$ cat src/rtl/calc_pkg.sv
// calc_pkg: key codes, FSM state encoding and display constants shared by the calculator controller.
package calc_pkg;
  localparam logic [3:0] KEY_DIG_MAX = 4'd9;
  localparam logic [3:0] KEY_EQ      = 4'hA;
  localparam logic [3:0] KEY_AC      = 4'hB;
  localparam logic [3:0] KEY_OP_MIN  = 4'hC;
  localparam logic [2:0] ST_ENTER_A  = 3'd0;
  localparam logic [2:0] ST_ENTER_B  = 3'd1;
  localparam logic [2:0] ST_WAIT     = 3'd2;
  localparam logic [2:0] ST_SHOW_RES = 3'd3;
  localparam logic [2:0] ST_ERROR    = 3'd4;
  localparam logic [3:0] ERR_NIB     = 4'hE;
  function automatic int ndig(input int width);
    return width / 4;
  endfunction
endpackage

$ cat src/rtl/calc_operand_entry.sv
// calc_operand_entry: one BCD operand register built by shifting in digits, with clear and parallel load.
module calc_operand_entry
  import calc_pkg::*;
#(
  parameter int WIDTH = 16,
  localparam int CW = $clog2(ndig(WIDTH) + 1)
) (
  input  logic             clk,
  input  logic             reset,
  input  logic             shift_i,
  input  logic             clr_i,
  input  logic             load_i,
  input  logic [3:0]       digit_i,
  input  logic [WIDTH-1:0] load_val_i,
  output logic [WIDTH-1:0] val_o,
  output logic [CW-1:0]    cnt_o,
  output logic             full_o
);
  localparam logic [CW-1:0] NFULL = CW'(ndig(WIDTH));
  logic [WIDTH-1:0] val_q, val_d;
  logic [CW-1:0]    cnt_q, cnt_d;
  assign val_o  = val_q;
  assign cnt_o  = cnt_q;
  assign full_o = cnt_q == NFULL;
  // clear together with shift starts a fresh entry holding that one digit
  always_comb begin
    val_d = val_q;
    cnt_d = cnt_q;
    if (clr_i) begin
      val_d = shift_i ? WIDTH'(digit_i) : '0;
      cnt_d = shift_i ? CW'(1) : '0;
    end else if (load_i) begin
      val_d = load_val_i;
      cnt_d = '0;
    end else if (shift_i && !full_o && (val_q != '0 || digit_i != 4'd0)) begin
      val_d = {val_q[WIDTH-5:0], digit_i};
      cnt_d = cnt_q + 1'b1;
    end
  end
  always_ff @(posedge clk) begin
    if (reset) begin
      val_q <= '0;
      cnt_q <= '0;
    end else begin
      val_q <= val_d;
      cnt_q <= cnt_d;
    end
  end
endmodule

$ cat src/rtl/calc_ctrl.sv
// calc_ctrl: keypad calculator controller; builds BCD operands, chains operations and drives a start/done ALU.
module calc_ctrl
  import calc_pkg::*;
#(
  parameter int WIDTH       = 16,
  parameter int ALU_TIMEOUT = 64
) (
  input  logic             clk,
  input  logic             reset,
  input  logic             key_valid,
  input  logic [3:0]       key_code,
  output logic             key_busy,
  output logic [WIDTH-1:0] alu_a,
  output logic [WIDTH-1:0] alu_b,
  output logic [3:0]       alu_op,
  output logic             alu_start,
  input  logic             alu_done,
  input  logic [WIDTH-1:0] alu_result,
  input  logic             alu_err,
  output logic [WIDTH-1:0] display,
  output logic [2:0]       state,
  output logic             err
);
  localparam int NDIG = ndig(WIDTH);
  localparam int CW   = $clog2(NDIG + 1);
  localparam int TW   = $clog2(ALU_TIMEOUT + 1);
  localparam logic [TW-1:0] TMAX = TW'(ALU_TIMEOUT);
  logic [2:0]       state_q, state_d;
  logic [3:0]       op_q, op_d, pend_q, pend_d;
  logic             ret_b_q, ret_b_d, start_q, start_d;
  logic [TW-1:0]    tmo_q, tmo_d;
  logic [WIDTH-1:0] hold_q, a_val, b_val, live;
  logic [CW-1:0]    a_cnt_unused, b_cnt;
  logic             a_full, b_full;
  logic             a_sh, a_clr, a_ld, b_sh, b_clr;
  logic             is_dig, is_eq, is_ac, is_op;
  assign is_dig = key_code <= KEY_DIG_MAX;
  assign is_eq  = key_code == KEY_EQ;
  assign is_ac  = key_code == KEY_AC;
  assign is_op  = key_code >= KEY_OP_MIN;
  calc_operand_entry #(.WIDTH(WIDTH)) u_a (
    .clk(clk), .reset(reset), .shift_i(a_sh), .clr_i(a_clr), .load_i(a_ld), .digit_i(key_code),
    .load_val_i(alu_result), .val_o(a_val), .cnt_o(a_cnt_unused), .full_o(a_full)
  );
  calc_operand_entry #(.WIDTH(WIDTH)) u_b (
    .clk(clk), .reset(reset), .shift_i(b_sh), .clr_i(b_clr), .load_i(1'b0), .digit_i(key_code),
    .load_val_i('0), .val_o(b_val), .cnt_o(b_cnt), .full_o(b_full)
  );
  always_comb begin
    state_d = state_q;
    op_d    = op_q;
    pend_d  = pend_q;
    ret_b_d = ret_b_q;
    start_d = 1'b0;
    tmo_d   = state_q == ST_WAIT ? tmo_q + 1'b1 : '0;
    a_sh    = 1'b0;
    a_clr   = 1'b0;
    a_ld    = 1'b0;
    b_sh    = 1'b0;
    b_clr   = 1'b0;
    case (state_q)
      ST_ENTER_A: if (key_valid) begin
        a_sh  = is_dig && !a_full;
        a_clr = is_ac;
        b_clr = is_op;
        op_d    = is_op ? key_code : op_q;
        state_d = is_op ? ST_ENTER_B : ST_ENTER_A;
      end
      ST_ENTER_B: if (key_valid) begin
        b_sh = is_dig && !b_full;
        // an operator after B digits chains: run the old op now, apply the new one on return
        if (is_eq || (is_op && b_cnt != '0)) begin
          start_d = 1'b1;
          state_d = ST_WAIT;
          ret_b_d = is_op;
          pend_d  = key_code;
        end else if (is_op) begin
          op_d = key_code;
        end else if (is_ac) begin
          b_clr   = 1'b1;
          a_clr   = b_cnt == '0;
          state_d = b_cnt == '0 ? ST_ENTER_A : ST_ENTER_B;
        end
      end
      ST_WAIT: begin
        // a done coincident with start belongs to no operation of ours
        if (alu_done && !start_q) begin
          state_d = alu_err ? ST_ERROR : ret_b_q ? ST_ENTER_B : ST_SHOW_RES;
          a_ld    = !alu_err;
          b_clr   = !alu_err && ret_b_q;
          op_d    = !alu_err && ret_b_q ? pend_q : op_q;
        end else if (tmo_q == TMAX) begin
          state_d = ST_ERROR;
        end
      end
      ST_SHOW_RES: if (key_valid) begin
        a_clr   = is_dig || is_ac;
        a_sh    = is_dig;
        b_clr   = !is_eq;
        start_d = is_eq;
        ret_b_d = 1'b0;
        op_d    = is_op ? key_code : op_q;
        state_d = is_eq ? ST_WAIT : is_op ? ST_ENTER_B : ST_ENTER_A;
      end
      ST_ERROR: if (key_valid && is_ac) begin
        a_clr   = 1'b1;
        b_clr   = 1'b1;
        state_d = ST_ENTER_A;
      end
      default: state_d = ST_ENTER_A;
    endcase
  end
  assign live = state_q == ST_ERROR ? {NDIG{ERR_NIB}} :
                state_q == ST_ENTER_B ? (b_cnt == '0 ? WIDTH'(op_q) : b_val) : a_val;
  assign display   = state_q == ST_WAIT ? hold_q : live;
  assign key_busy  = state_q == ST_WAIT;
  assign err       = state_q == ST_ERROR;
  assign state     = state_q;
  assign alu_a     = a_val;
  assign alu_b     = b_val;
  assign alu_op    = op_q;
  assign alu_start = start_q;
  always_ff @(posedge clk) begin
    if (reset) begin
      state_q <= ST_ENTER_A;
      op_q    <= '0;
      pend_q  <= '0;
      ret_b_q <= 1'b0;
      start_q <= 1'b0;
      tmo_q   <= '0;
      hold_q  <= '0;
    end else begin
      state_q <= state_d;
      op_q    <= op_d;
      pend_q  <= pend_d;
      ret_b_q <= ret_b_d;
      start_q <= start_d;
      tmo_q   <= tmo_d;
      hold_q  <= display;
    end
  end
endmodule

$ cat config.mk
export PLATFORM = ihp-sg13g2
export DESIGN_NAME = calc_ctrl
export DESIGN_NICKNAME = d
export VERILOG_FILES = /design/src/rtl/calc_pkg.sv /design/src/rtl/calc_operand_entry.sv /design/src/rtl/calc_ctrl.sv
export SDC_FILE = /design/constraint.sdc
export NUM_CORES = 1
export LEC_CHECK = 0
export BUFFER_PORTS_ARGS = -buffer_cell sg13g2_buf_4
export CAP_MARGIN = 20
export CORE_MARGIN = 25
export CORE_UTILIZATION = 35
export DETAILED_ROUTE_END_ITERATION = 12
export PLACE_DENSITY = 0.56
export SETUP_SLACK_MARGIN = 0.1
export SLEW_MARGIN = 20
export SYNTH_ARGS = -nofsm -noshare
export SYNTH_HDL_FRONTEND = slang
export SYNTH_SLANG_ARGS = --single-unit
$ cat constraint.sdc
create_clock -name clk -period 3.45 [get_ports clk]
set_input_delay 0.1725 -clock clk [delete_from_list [all_inputs] [get_ports clk]]
set_output_delay 0.1725 -clock clk [all_outputs]
set_load 0.01 [all_outputs]
==> summary.txt, run 1 <==
Floorplan
  • Height of the die: 199 um
  • Die area: 39600 sq um
  • Total core area: 21900 sq um
  • Die Width: 199 um
  • Top-Level Pins: 83
  • Row count: 39
  • Well Taps: 0
  • Initial core utilization: 35.6%

Run
  • Max-cap viol count: 0

Pwr
  • Maximum VDD drop: 7.04 mV
  • Pwr/cell area: 257 nW/um^2
  • Leak Pwr: 801 nW

Drt
  • WL final: 18100 um
  • Vias per cell: 5.67
  • Wire per inst: 27.9 um
  • Via count: 3675
  • DR iter-0 viols: 232
  • Routed Antenna Nets: 0
  • Detailed Routing Iterations Pass 1: 4
  • Drt drc: 0

Clocking
  • CTS buffer count: 17
  • CTS clk-pin slew, worst paths: 0.03 ns
  • TritonCTS clock tree: built
  • Clock buffer depth: 2
  • Resized cells post-CTS: 0
  • CTS sink count: 74
  • CTS root buffer: buf_8
  • Setup Buffers After CTS: 0
  • Skew-Pair Late Insertion Delay: 0.29 ns
  • H-tree depth: 4
  • # hold bufs at CTS: 0

Yosys
  • Post-synthesis mux area share: 7.93%
  • Post-synthesis simple-gate area fraction: 24.1%
  • Cell with the most instances after synthesis: dfrbpq_1
  • Synth top area cells: dfrbpq_1, mux2_1, nor2_1, o21ai_1, a221oi_1
  • Compound-cell area share of the yosys netlist: 12.0%
  • Top cells by count, synth: dfrbpq_1, nor2_1, o21ai_1
  • XOR/XNOR Fraction of Synth Area: 2.24%
  • Yosys Warn Count: 1
  • Largest family of logic cells by synthesized area: simple AND/OR/NAND/NOR gates
  • Synth cell types: 35
  • Post-synthesis register bit count: 74
  • Mapped Cells: 475
  • Sequential fraction of the synthesis area: 46.6%
  • Syn_area_per_cell: 16.4 sq um
  • Top FF cell, synth: dfrbpq_1
  • Synth top area share: 46.6%
  • Synth area leader: dfrbpq_1
  • Post-Syn Area: 7780 sq um

Timing
  • Slew HR: 84.4%
  • Period utilisation layout: 58.3%
  • Final Max Slew Viols: 0
  • Setup TNS: 0 ns
  • Pins over their fanout limit: 1
  • Final worst path period need: 2.01 ns
  • Final setup vio count: 0
  • RSZ-0062 raised after global routing: false
  • Least-Margin Pin Slew: 0.390 ns
  • Fmax: 497 MHz
  • Fin Clk Skew: 0.00366 ns
  • Hold slack: 0.0858 ns
  • Count of final hold-check violations: 0

Run status
  • Failing checks: max-fanout violations
  • Status: complete, but fails checks

Cells and area
  • Layout Utilization: 45.9%
  • Share of layout cells above drive strength 1: 16.2%
  • Area delta synth->final: 29.1%
  • Number of diodes: 0
  • Nets: 669

Worst setup path
  • Data required, critical path: 3.61 ns
  • CP delay by family, top: buffers and inverters
  • Slowest-stage cell, CP: dfrbpq_1
  • CP Capture Type: register
  • Worst Setup Start Kind: register
  • Buf+Inv Stages, Crit Path: 4
  • Crit Path Max Fanout: 8
  • Critical Path AT: 2.17 ns
  • Cell chain of the critical path: buf_1 > nand2b_2 > or4_1 > o21ai_1 > or3_1 > buf_1 > buf_1 > buf_1 > nand3_1 > o21ai_1
  • Crit-path most repeated cell: buf_1
  • WS Path Type: register to register
  • Crit path largest cell delay: 0.27 ns

GRT
  • Initial antenna violation count: 0
  • Largest net degree at the start of global routing: 17
  • Global router's overall resource usage: 6.34%
  • Vias in the first global route: 3890
  • First-pass GRT wire length: 27900 um
  • Grt ovf: 0

Place
  • Post-DP HPWL: 14500 um
  • Routability Congestion: 0.536
  • # port buffers: 82

Worst hold path
  • Hold Path Class: input pin to register
-- worst reg2reg max path: cells and delay by family (launching register included) --
kind | cells | stage delay (ns)
AO/OA/AOI/OAI | 2 | 0.16
buffers and inverters | 4 | 0.75
flip-flops | 1 | 0.27
AND/OR/NAND/NOR | 4 | 0.72
-- registers in the layout, indices dropped and copies added (netlist names) --
| name | flops |
|---|---|
| hold_q | 16 |
| alu_op | 4 |
| state | 3 |
| alu_start | 1 |
| pend_q | 4 |
| u_a.val_o | 16 |
| tmo_q | 7 |
| u_b.val_o | 16 |
| ret_b_q | 1 |
| u_a.cnt_o | 3 |
| u_b.cnt_o | 3 |
-- cells in the final DEF (no fill, tap or decap), types with 7 or more instances in the layout --
cell and n:
buf_16 16, nor3_1 17, nand2_1 33, nor2_1 51
a221oi_1 17, dfrbpq_1 74, nand3_1 18, and2_1 27
a22oi_1 7, nor4_1 10, buf_4 82, nand2b_1 18
inv_1 20, nor2b_1 19, tiehi 74, o21ai_1 39
a21oi_1 25, mux2_1 34, buf_1 33
-- cell families (layout without fill, tap and decap cells) --
| family | Yosys count | count (layout) |
|---|---|---|
| flip-flops | 74 | 74 |
| AND/OR/NAND/NOR | 212 | 212 |
| buffers and inverters | 52 | 152 |
| XOR/XNOR | 12 | 12 |
| other | 1 | 74 |
| AO/OA/AOI/OAI | 90 | 90 |
| multiplexers | 34 | 34 |
-- where the power goes --
group / switching (mW) / total, mW / internal, mW
combinational: 0.183 / 0.337 / 0.154
sequential: 0.0300 / 1.25 / 1.22
clock: 0.292 / 0.991 / 0.698
-- through the flow --
stage	setup slack [ns]	instances	power [mW]	area, sq um
6_report	1.44	648	2.58	10000
5_1_grt	1.27	648	2.68	10000
4_1_cts	1.48	648	2.60	10000
3_5_place_dp	1.45	625	1.60	9260
3_3_place_gp	1.53	625	1.60	9260
2_1_floorplan	2.13	548	1.47	8310
-- routing by layer --
metal | global-route usage [%] | vias up | wire length (um) | share of wire (%)
Metal3 | 10.1 | 57 | 8050 | 45
Metal2 | 15.8 | 1638 | 9630 | 53
Metal4 | 0.124 | 0 | 386 | 2.1
Metal5 | 0 | - | 0 | 0
Metal1 | - | 1980 | - | -
-- area by class of cell --
class,count,area (sq um)
clock buffer,17,749
clock inverter,6,32.7
fill,1307,11800
inverter,14,76.2
multi-input combinational,348,3590
sequential,74,3630
tie,74,537
timing repair buffer,115,1430
-- worst paths after layout --
| path | startpoint | end | slack [ns] | cells after the start |
|---|---|---|---|---|
| worst min register to register | pend_q[3] | pend_q[3] | 0.30 | 2 |
| worst min-delay path | key_code[0] | pend_q[0] | 0.09 | 3 |
| worst max register to register | state[1] | u_a.val_o[11] | 1.44 | 10 |
| worst max-delay path | state[1] | u_a.val_o[11] | 1.44 | 10 |
No activity file was read; power rests on OpenSTA's default activity.
==> inputs of run 2 (changes only) <==
--- a/config.mk
+++ b/config.mk
@@ -5,12 +5,13 @@
 export SDC_FILE = /design/constraint.sdc
 export NUM_CORES = 1
 export LEC_CHECK = 0
+export ABC_AREA = 1
 export BUFFER_PORTS_ARGS = -buffer_cell sg13g2_buf_4
 export CAP_MARGIN = 20
 export CORE_MARGIN = 25
 export CORE_UTILIZATION = 35
 export DETAILED_ROUTE_END_ITERATION = 12
-export PLACE_DENSITY = 0.56
+export PLACE_DENSITY = 0.58
 export SETUP_SLACK_MARGIN = 0.1
 export SLEW_MARGIN = 20
 export SYNTH_ARGS = -nofsm -noshare
==> constraint.sdc (replaced) <==
create_clock -name clk -period 1.69 [get_ports clk]
set_input_delay 0.0845 -clock clk [delete_from_list [all_inputs] [get_ports clk]]
set_output_delay 0.0845 -clock clk [all_outputs]
set_load 0.01 [all_outputs]
==> run 2 against run 1 <==
Effect of this change:
- the run still ends with max-fanout violations unresolved
- power grew to 3.0 times the previous value
- via count rose by 19%
- global-route usage increased by 0.36 points
- clock-buffer cell count unchanged
- sequential share of layout area fell by 2.4 points
- hold slack worse by 0.067 ns
- first-iteration DRC count rose by 52%
- critical endpoint is now display[11]
- highest routed layer unchanged
==> summary.txt, run 2 <==
Run status
  • Status: complete, but fails checks
  • Failing checks: max-fanout violations

Floorplan
  • Height of the die: 201 um (+0.96%)
  • Die area: 40400 sq um (+1.9%)
  • Die Width: 201 um (+0.96%)
  • Initial core utilization: 36.0% (+0.45 points)
  • Well Taps: 0 (unchanged)
  • Total core area: 22100 sq um (+1.3%)
  • Top-Level Pins: 83 (unchanged)
  • Row count: 39 (unchanged)

Yosys
  • Post-synthesis register bit count: 74 (unchanged)
  • Largest family of logic cells by synthesized area: simple AND/OR/NAND/NOR gates
  • Compound-cell area share of the yosys netlist: 13.4% (+1.4 points)
  • Synth area leader: dfrbpq_1
  • Top FF cell, synth: dfrbpq_1
  • Synth top area share: 45.4% (-1.2 points)
  • Top cells by count, synth: nand2_1, a21oi_1, dfrbpq_1
  • Syn_area_per_cell: 13.2 sq um (-19%)
  • XOR/XNOR Fraction of Synth Area: 0.182% (-2.1 points)
  • Post-synthesis simple-gate area fraction: 32.7% (+8.7 points)
  • Post-synthesis mux area share: 0% (-7.9 points)
  • Mapped Cells: 604 (+27%)
  • Synth top area cells: dfrbpq_1, nand2_1, a21oi_1, nor2_1, o21ai_1
  • Cell with the most instances after synthesis: nand2_1
  • Post-Syn Area: 7980 sq um (+2.6%)
  • Sequential fraction of the synthesis area: 45.4% (-1.2 points)
  • Yosys Warn Count: 1 (unchanged)
  • Synth cell types: 25 (-29%)

Timing
  • RSZ-0062 raised after global routing: true
  • Final Max Slew Viols: 0 (unchanged)
  • Final worst path period need: 1.48 ns
  • Final setup vio count: 0 (unchanged)
  • Least-Margin Pin Slew: 0.217 ns (-0.173 ns)
  • Period utilisation layout: 87.4%
  • Setup TNS: 0 ns (unchanged)
  • Pins over their fanout limit: 1 (unchanged)
  • Slew HR: 91.3% (+6.9 points)
  • Final setup margin: 0.213 ns (-1.23 ns)
  • Hold slack: 0.0190 ns (-0.0667 ns)
  • Count of final hold-check violations: 0 (unchanged)
  • Fin Clk Skew: 0.0176 ns (+0.0139 ns)
  • Fmax: 677 MHz

Place
  • # port buffers: 82 (unchanged)
  • Routability Congestion: 0.514 (-4.0%)
  • Post-DP HPWL: 15400 um (+6.5%)
  • Dpl ws: 0.147 ns (-1.30 ns)

Cells and area
  • Commonest non-fill, non-tap cell in the layout: nand2_1
  • Number of diodes: 0 (unchanged)
  • Share of layout cells above drive strength 1: 16.8% (+0.61 points)
  • Area delta synth->final: 35.0%
  • Nets: 842 (+26%)
  • Fillers: 1368 (+4.7%)
  • Most frequent cells in the layout: nand2_1, buf_4, a21oi_1
  • Layout Utilization: 48.7% (+2.7 points)

Worst setup path
  • Crit-path most repeated cell: buf_2
  • Buf+Inv Stages, Crit Path: 6 (+2)
  • Worst reg2reg startpoint: state[0]
  • WP depth: 10 (unchanged)
  • Worst R2R End: u_a.val_o[15]
  • Cell chain of the critical path: inv_4 > nor3_2 > buf_2 > inv_2 > buf_2 > buf_2 > a21oi_1 > nand2b_1 > nand2_1 > buf_4
  • Worst Setup Start Kind: register
  • CP delay by family, top: buffers and inverters
  • Critical Path AT: 1.39 ns (-0.78 ns)
  • R2R Setup Slk: 0.22 ns (-1.22 ns)
  • R2R depth: 11 (+1)
  • CP Capture Type: primary output
  • Data required, critical path: 1.61 ns (-2.00 ns)
  • WS Path Type: register to primary output
  • Slowest-stage cell, CP: dfrbpq_2
  • Crit path largest cell delay: 0.21 ns (-0.06 ns)
  • Crit Path Max Fanout: 8 (unchanged)

Drt
  • DR iter-0 viols: 353 (+52%)
  • Vias per cell: 5.31 (-6.3%)
  • Via count: 4362 (+19%)
  • WL final: 19500 um (+7.7%)
  • Wire per inst: 23.7 um (-15%)
  • Routed Antenna Nets: 0 (unchanged)
  • Drt drc: 0 (unchanged)
  • Detailed Routing Iterations Pass 1: 4 (unchanged)

GRT
  • Grt ovf: 0 (unchanged)
  • First-pass GRT wire length: 30300 um (+8.6%)
  • Initial antenna violation count: 0 (unchanged)
  • Global router's overall resource usage: 6.70% (+0.36 points)
  • Largest net degree at the start of global routing: 17 (unchanged)
  • Vias in the first global route: 4549 (+17%)

Clocking
  • Skew-Pair Late Insertion Delay: 0.31 ns (+0.02 ns)
  • CTS buffer count: 17 (unchanged)
  • CTS root buffer: buf_8
  • H-tree depth: 4 (unchanged)
  • CTS clk-pin slew, worst paths: 0.03 ns (about the same)
  • TritonCTS clock tree: built
  • Clock buffer depth: 2 (unchanged)
  • CTS sink count: 74 (unchanged)

Pwr
  • Sw Pwr: 2.19 mW (+330%)
  • Sequential share of power: 39.2% (-9.3 points)
  • Internal power: 5.48 mW (+160%)
  • Comb power frac: 34.2% (+21 points)
  • Leak Pwr: 767 nW (-4.2%)
  • Clock network power share: 26.6% (-12 points)
  • Maximum VDD drop: 13.9 mV (+97%)
  • Pwr/cell area: 711 nW/um^2 (+180%)
  • Switching fraction of total power: 28.5% (+8.9 points)

Worst hold path
  • Hold Path Class: input pin to register
  • Hold endpoint: ret_b_q
  • Hold depth: 3 (unchanged)
  • Hold path start: key_code[2]

Run
  • Max-cap viol count: 0 (unchanged)
==> run 2: changes by cell type after synthesis, moves of 6 or more <==
cell / change
nand2_1: +116
a21oi_1: +50
inv_1: +38
mux2_1: -34
and2_1: -27
nor2_1: +22
a221oi_1: -17
nand3_1: +13
nor4_1: -10
xor2_1: -6
==> run 2: power by group through the flow <==
stage               clock network, mW  registers (mW)  logic (mW)
floorplan                           0            3.00        1.42
global placement                    0            3.03        2.47
detailed placement                  0            3.03        2.48
CTS                              2.07            3.01        2.57
global route                     2.15            3.04        2.96
finish                           2.04            3.01        2.62
==> run 2: how the worst max path moves through the flow <==
stage | from | to | slack [ns]
global route | state[0] | display[11] | 0.08
global placement | state[2] | u_a.val_o[15] | 0.18
CTS | state[0] | display[11] | 0.11
finish | state[0] | display[11] | 0.21
detailed placement | state[2] | u_a.val_o[8] | 0.15
floorplan | state[0] | u_a.val_o[14] | 0.39
==> run 2: metrics by stage <==
step | cells | power (mW) | cell area, sq um
after floorplan | 677 | 4.42 | 8510
after global placement | 771 | 5.49 | 9680
after detailed placement | 771 | 5.52 | 9680
after CTS | 802 | 7.66 | 10600
after global routing | 821 | 8.14 | 10800
final | 821 | 7.67 | 10800
==> run 2: per-layer routing <==
metal / global-route usage (%) / vias up / routed length [um]
Metal3: 10.7 / 80 / 8460
Metal2: 16.8 / 1933 / 10600
Metal4: 0 / 0 / 447
Metal1: - / 2349 / -
Metal5: 0 / - / 0
==> run 2: cell type report <==
type | instances | area (sq um) | area share, %
flip-flops and latches | 74 | 3630 | 33.7
multi-input cells | 442 | 3710 | 34.4
inverters | 55 | 314 | 2.91
repair buffers | 153 | 1800 | 16.7
clock inverters | 6 | 32.7 | 0.303
tie cells | 74 | 537 | 4.98
clock buffers | 17 | 749 | 6.95
==> run 2: cell families after synthesis <==
kind of cell           after synthesis
AO/OA/AOI/OAI                      116
XOR/XNOR                             1
buffers and inverters               87
flip-flops                          74
other                                1
AND/OR/NAND/NOR                    325
==> run 2: what timing repair did <==
action	in CTS	in global routing
hold endpoints to repair	5	3
setup buffers	5	17
hold buffers	3	2
resized for setup	10	15
setup endpoints to repair	16	40
pin swaps	2	7
==> run 2: worst reg2reg max path, stage delays in order (launching register included) <==
cell and delay, ns:
dfrbpq_2 0.21, buf_2 0.11, nor3_2 0.20, nand3_1 0.22
inv_1 0.08, a21oi_2 0.06, nand3_1 0.10, buf_2 0.12
buf_1 0.14, nand2_1 0.07, nand2_1 0.04, nor2_1 0.04
==> inputs of run 3 (changes only) <==
--- a/config.mk
+++ b/config.mk
@@ -11,7 +11,7 @@
 export CORE_MARGIN = 25
 export CORE_UTILIZATION = 35
 export DETAILED_ROUTE_END_ITERATION = 12
-export PLACE_DENSITY = 0.58
+export PLACE_DENSITY = 0.56
 export SETUP_SLACK_MARGIN = 0.1
 export SLEW_MARGIN = 20
 export SYNTH_ARGS = -nofsm -noshare
==> constraint.sdc (replaced) <==
create_clock -name clk -period 1.48 [get_ports clk]
set_input_delay 0.074 -clock clk [delete_from_list [all_inputs] [get_ports clk]]
set_output_delay 0.074 -clock clk [all_outputs]
set_load 0.01 [all_outputs]
==> run 3 against run 2 <==
Effect of this change:
- the flow finishes with violations (max-fanout violations, negative setup slack)
- non-clock buffer count rose by 72
- register-to-register slack got worse by 0.27 ns
- clock skew fell by 0.010 ns
- routed wire length rose by 5.1%
- critical path depth rose by 5
- die area did not move
- global-route usage rose by 0.22 points
- critical path type is now register to register
==> summary.txt, run 3 (synthesis gave the netlist of run 2 again) <==
Run status
  • Status: complete, but fails checks
  • Failing checks: max-fanout violations, negative setup slack

Timing
  • Fin Clk Skew: 0.00715 ns (-0.0104 ns)
  • Final setup margin: -0.0466 ns (-0.260 ns)
  • Fmax: 655 MHz
  • Hold slack: 0.0190 ns (+0.0000141 ns)
  • Final Max Slew Viols: 0 (unchanged)
  • Final worst path period need: 1.53 ns
  • Period utilisation layout: 103%
  • Final setup vio count: 4 (+4)
  • Count of final hold-check violations: 0 (unchanged)
  • RSZ-0062 raised after global routing: true
  • Pins over their fanout limit: 1 (unchanged)
  • Least-Margin Pin Slew: 0.231 ns (+0.0139 ns)
  • Slew HR: 90.8% (-0.56 points)

Drt
  • DR iter-0 viols: 230 (-35%)
  • Drt drc: 0 (unchanged)
  • Metal3 wire length: 8700 um (+2.8%)
  • Routed Antenna Nets: 0 (unchanged)
  • Via count: 4615 (+5.8%)
  • Routed wl Metal4: 322 um (-28%)
  • WL final: 20500 um (+5.1%)
  • Wire per inst: 22.9 um (-3.4%)
  • Vias per cell: 5.17 (-2.7%)
  • Wl on Metal2: 11400 um (+8.3%)
  • Detailed Routing Iterations Pass 1: 5 (+1)
  • DR top layer: Metal4

Floorplan
  • Initial core utilization: 36.0% (unchanged)
  • Die Width: 201 um (unchanged)
  • Total core area: 22100 sq um (unchanged)
  • Well Taps: 0 (unchanged)
  • Height of the die: 201 um (unchanged)
  • Row count: 39 (unchanged)
  • Die area: 40400 sq um (unchanged)
  • Top-Level Pins: 83 (unchanged)

Place
  • # port buffers: 82 (unchanged)
  • Routability Congestion: 0.503 (-2.3%)
  • Placed instance area: 9880 sq um (+2.0%)
  • Post-DP HPWL: 15700 um (+2.0%)
  • Dpl ws: 0.0197 ns (-0.127 ns)
  • Post-Place Cells: 795 (+3.1%)

Worst setup path
  • R2R depth: 15 (+4)
  • R2R Setup Slk: -0.05 ns (-0.27 ns)
  • Slowest-stage cell, CP: dfrbpq_2
  • CP Capture Type: register
  • Crit path largest cell delay: 0.19 ns (-0.02 ns)
  • Crit-path most repeated cell: buf_2
  • Data required, critical path: 1.66 ns (+0.05 ns)
  • Worst Setup Start Kind: register
  • Crit Path Max Fanout: 7 (-1)
  • WS Path Type: register to register
  • CP delay by family, top: buffers and inverters
  • Cell chain of the critical path: buf_8 > nor3_2 > buf_2 > buf_8 > nor2_2 > buf_2 > a21oi_2 > nand2b_2 > buf_1 > buf_1 > buf_1 > buf_2 > buf_2 > buf_2 > a21oi_2
  • Buf+Inv Stages, Crit Path: 10 (+4)
  • Critical Path AT: 1.70 ns (+0.31 ns)
  • WP depth: 15 (+5)

Cells and area
  • Design area: 11900 sq um (+10%)
  • Seq. cell area: 3630 sq um (unchanged)
  • Commonest non-fill, non-tap cell in the layout: nand2_1
  • Most frequent cells in the layout: nand2_1, buf_1, buf_4
  • Multi-input gate area: 3920 sq um (+5.6%)
  • Fillers: 1308 (-4.4%)
  • Nets: 914 (+8.6%)
  • Number of diodes: 0 (unchanged)
  • Area delta synth->final: 49.2%
  • Share of layout cells above drive strength 1: 24.0% (+7.2 points)
  • Layout Utilization: 53.8% (+5.1 points)
  • Post-Layout Cell Count: 893 (+8.8%)

Pwr
  • Leak Pwr: 718 nW (-6.4%)
  • Pwr/cell area: 838 nW/um^2 (+18%)
  • Maximum VDD drop: 38.9 mV (+180%)

Clocking
  • Skew-Pair Late Insertion Delay: 0.30 ns (about the same)
  • CTS root buffer: buf_8
  • Clock buffer depth: 2 (unchanged)
  • TritonCTS clock tree: built
  • CTS sink count: 74 (unchanged)
  • H-tree depth: 4 (unchanged)
  • CTS buffer count: 17 (unchanged)
  • CTS clk-pin slew, worst paths: 0.03 ns (about the same)

GRT
  • Largest net degree at the start of global routing: 17 (unchanged)
  • Vias in the first global route: 4692 (+3.1%)
  • Initial antenna violation count: 0 (unchanged)
  • Global router's overall resource usage: 6.92% (+0.22 points)
  • Grt ovf: 0 (unchanged)
  • First-pass GRT wire length: 31100 um (+2.6%)

Worst hold path
  • Hold depth: 3 (unchanged)
  • Hold Path Class: input pin to register

Run
  • Max-cap viol count: 0 (unchanged)
-- run 3: final cells by class --
type | count | share of cell area (%)
repair buffers | 225 | 22.8
clock buffers | 17 | 6.29
flip-flops and latches | 74 | 30.5
tie cells | 74 | 4.51
clock inverters | 6 | 0.274
inverters | 55 | 2.73
multi-input cells | 442 | 32.9
-- run 3: power by group --
part	internal [mW]	switching (mW)
sequential	3.25	0.126
clock	1.63	0.701
combinational	2.23	2.03
-- run 3: final timing paths --
path | from | end
setup reg to reg | state[1] | hold_q[6]
hold / removal | key_code[1] | pend_q[1]
setup / recovery | state[1] | hold_q[6]
hold reg to reg | tmo_q[0] | tmo_q[0]
-- run 3: layer usage --
metal | global-route usage, % | vias to the layer above
Metal1 | - | 2499
Metal2 | 17.6 | 2057
Metal3 | 10.8 | 59
Metal4 | 0 | 0
Metal5 | 0 | -
-- run 3: tightest hold or removal path: cells and delay by family --
family          cells  cell delay, ns
compound gates      2            0.12
buf+inv             1            0.08
-- run 3: per-stage QoR --
step                total power [mW]  TNS, ns
CTS                             9.56        0
finish                          9.98  -0.0635
floorplan                       5.05        0
global route                    10.5    -1.82
global placement                6.35        0
detailed placement              6.37        0
-- run 3: what timing repair did --
item | 4_1_cts | 5_1_grt
endpoints found under the setup margin | 49 | 68
setup buffers | 51 | 19
hold endpoints to repair | 7 | 0
pin swaps | 12 | 10
hold buffers | 5 | 0
resized for setup | 68 | 65
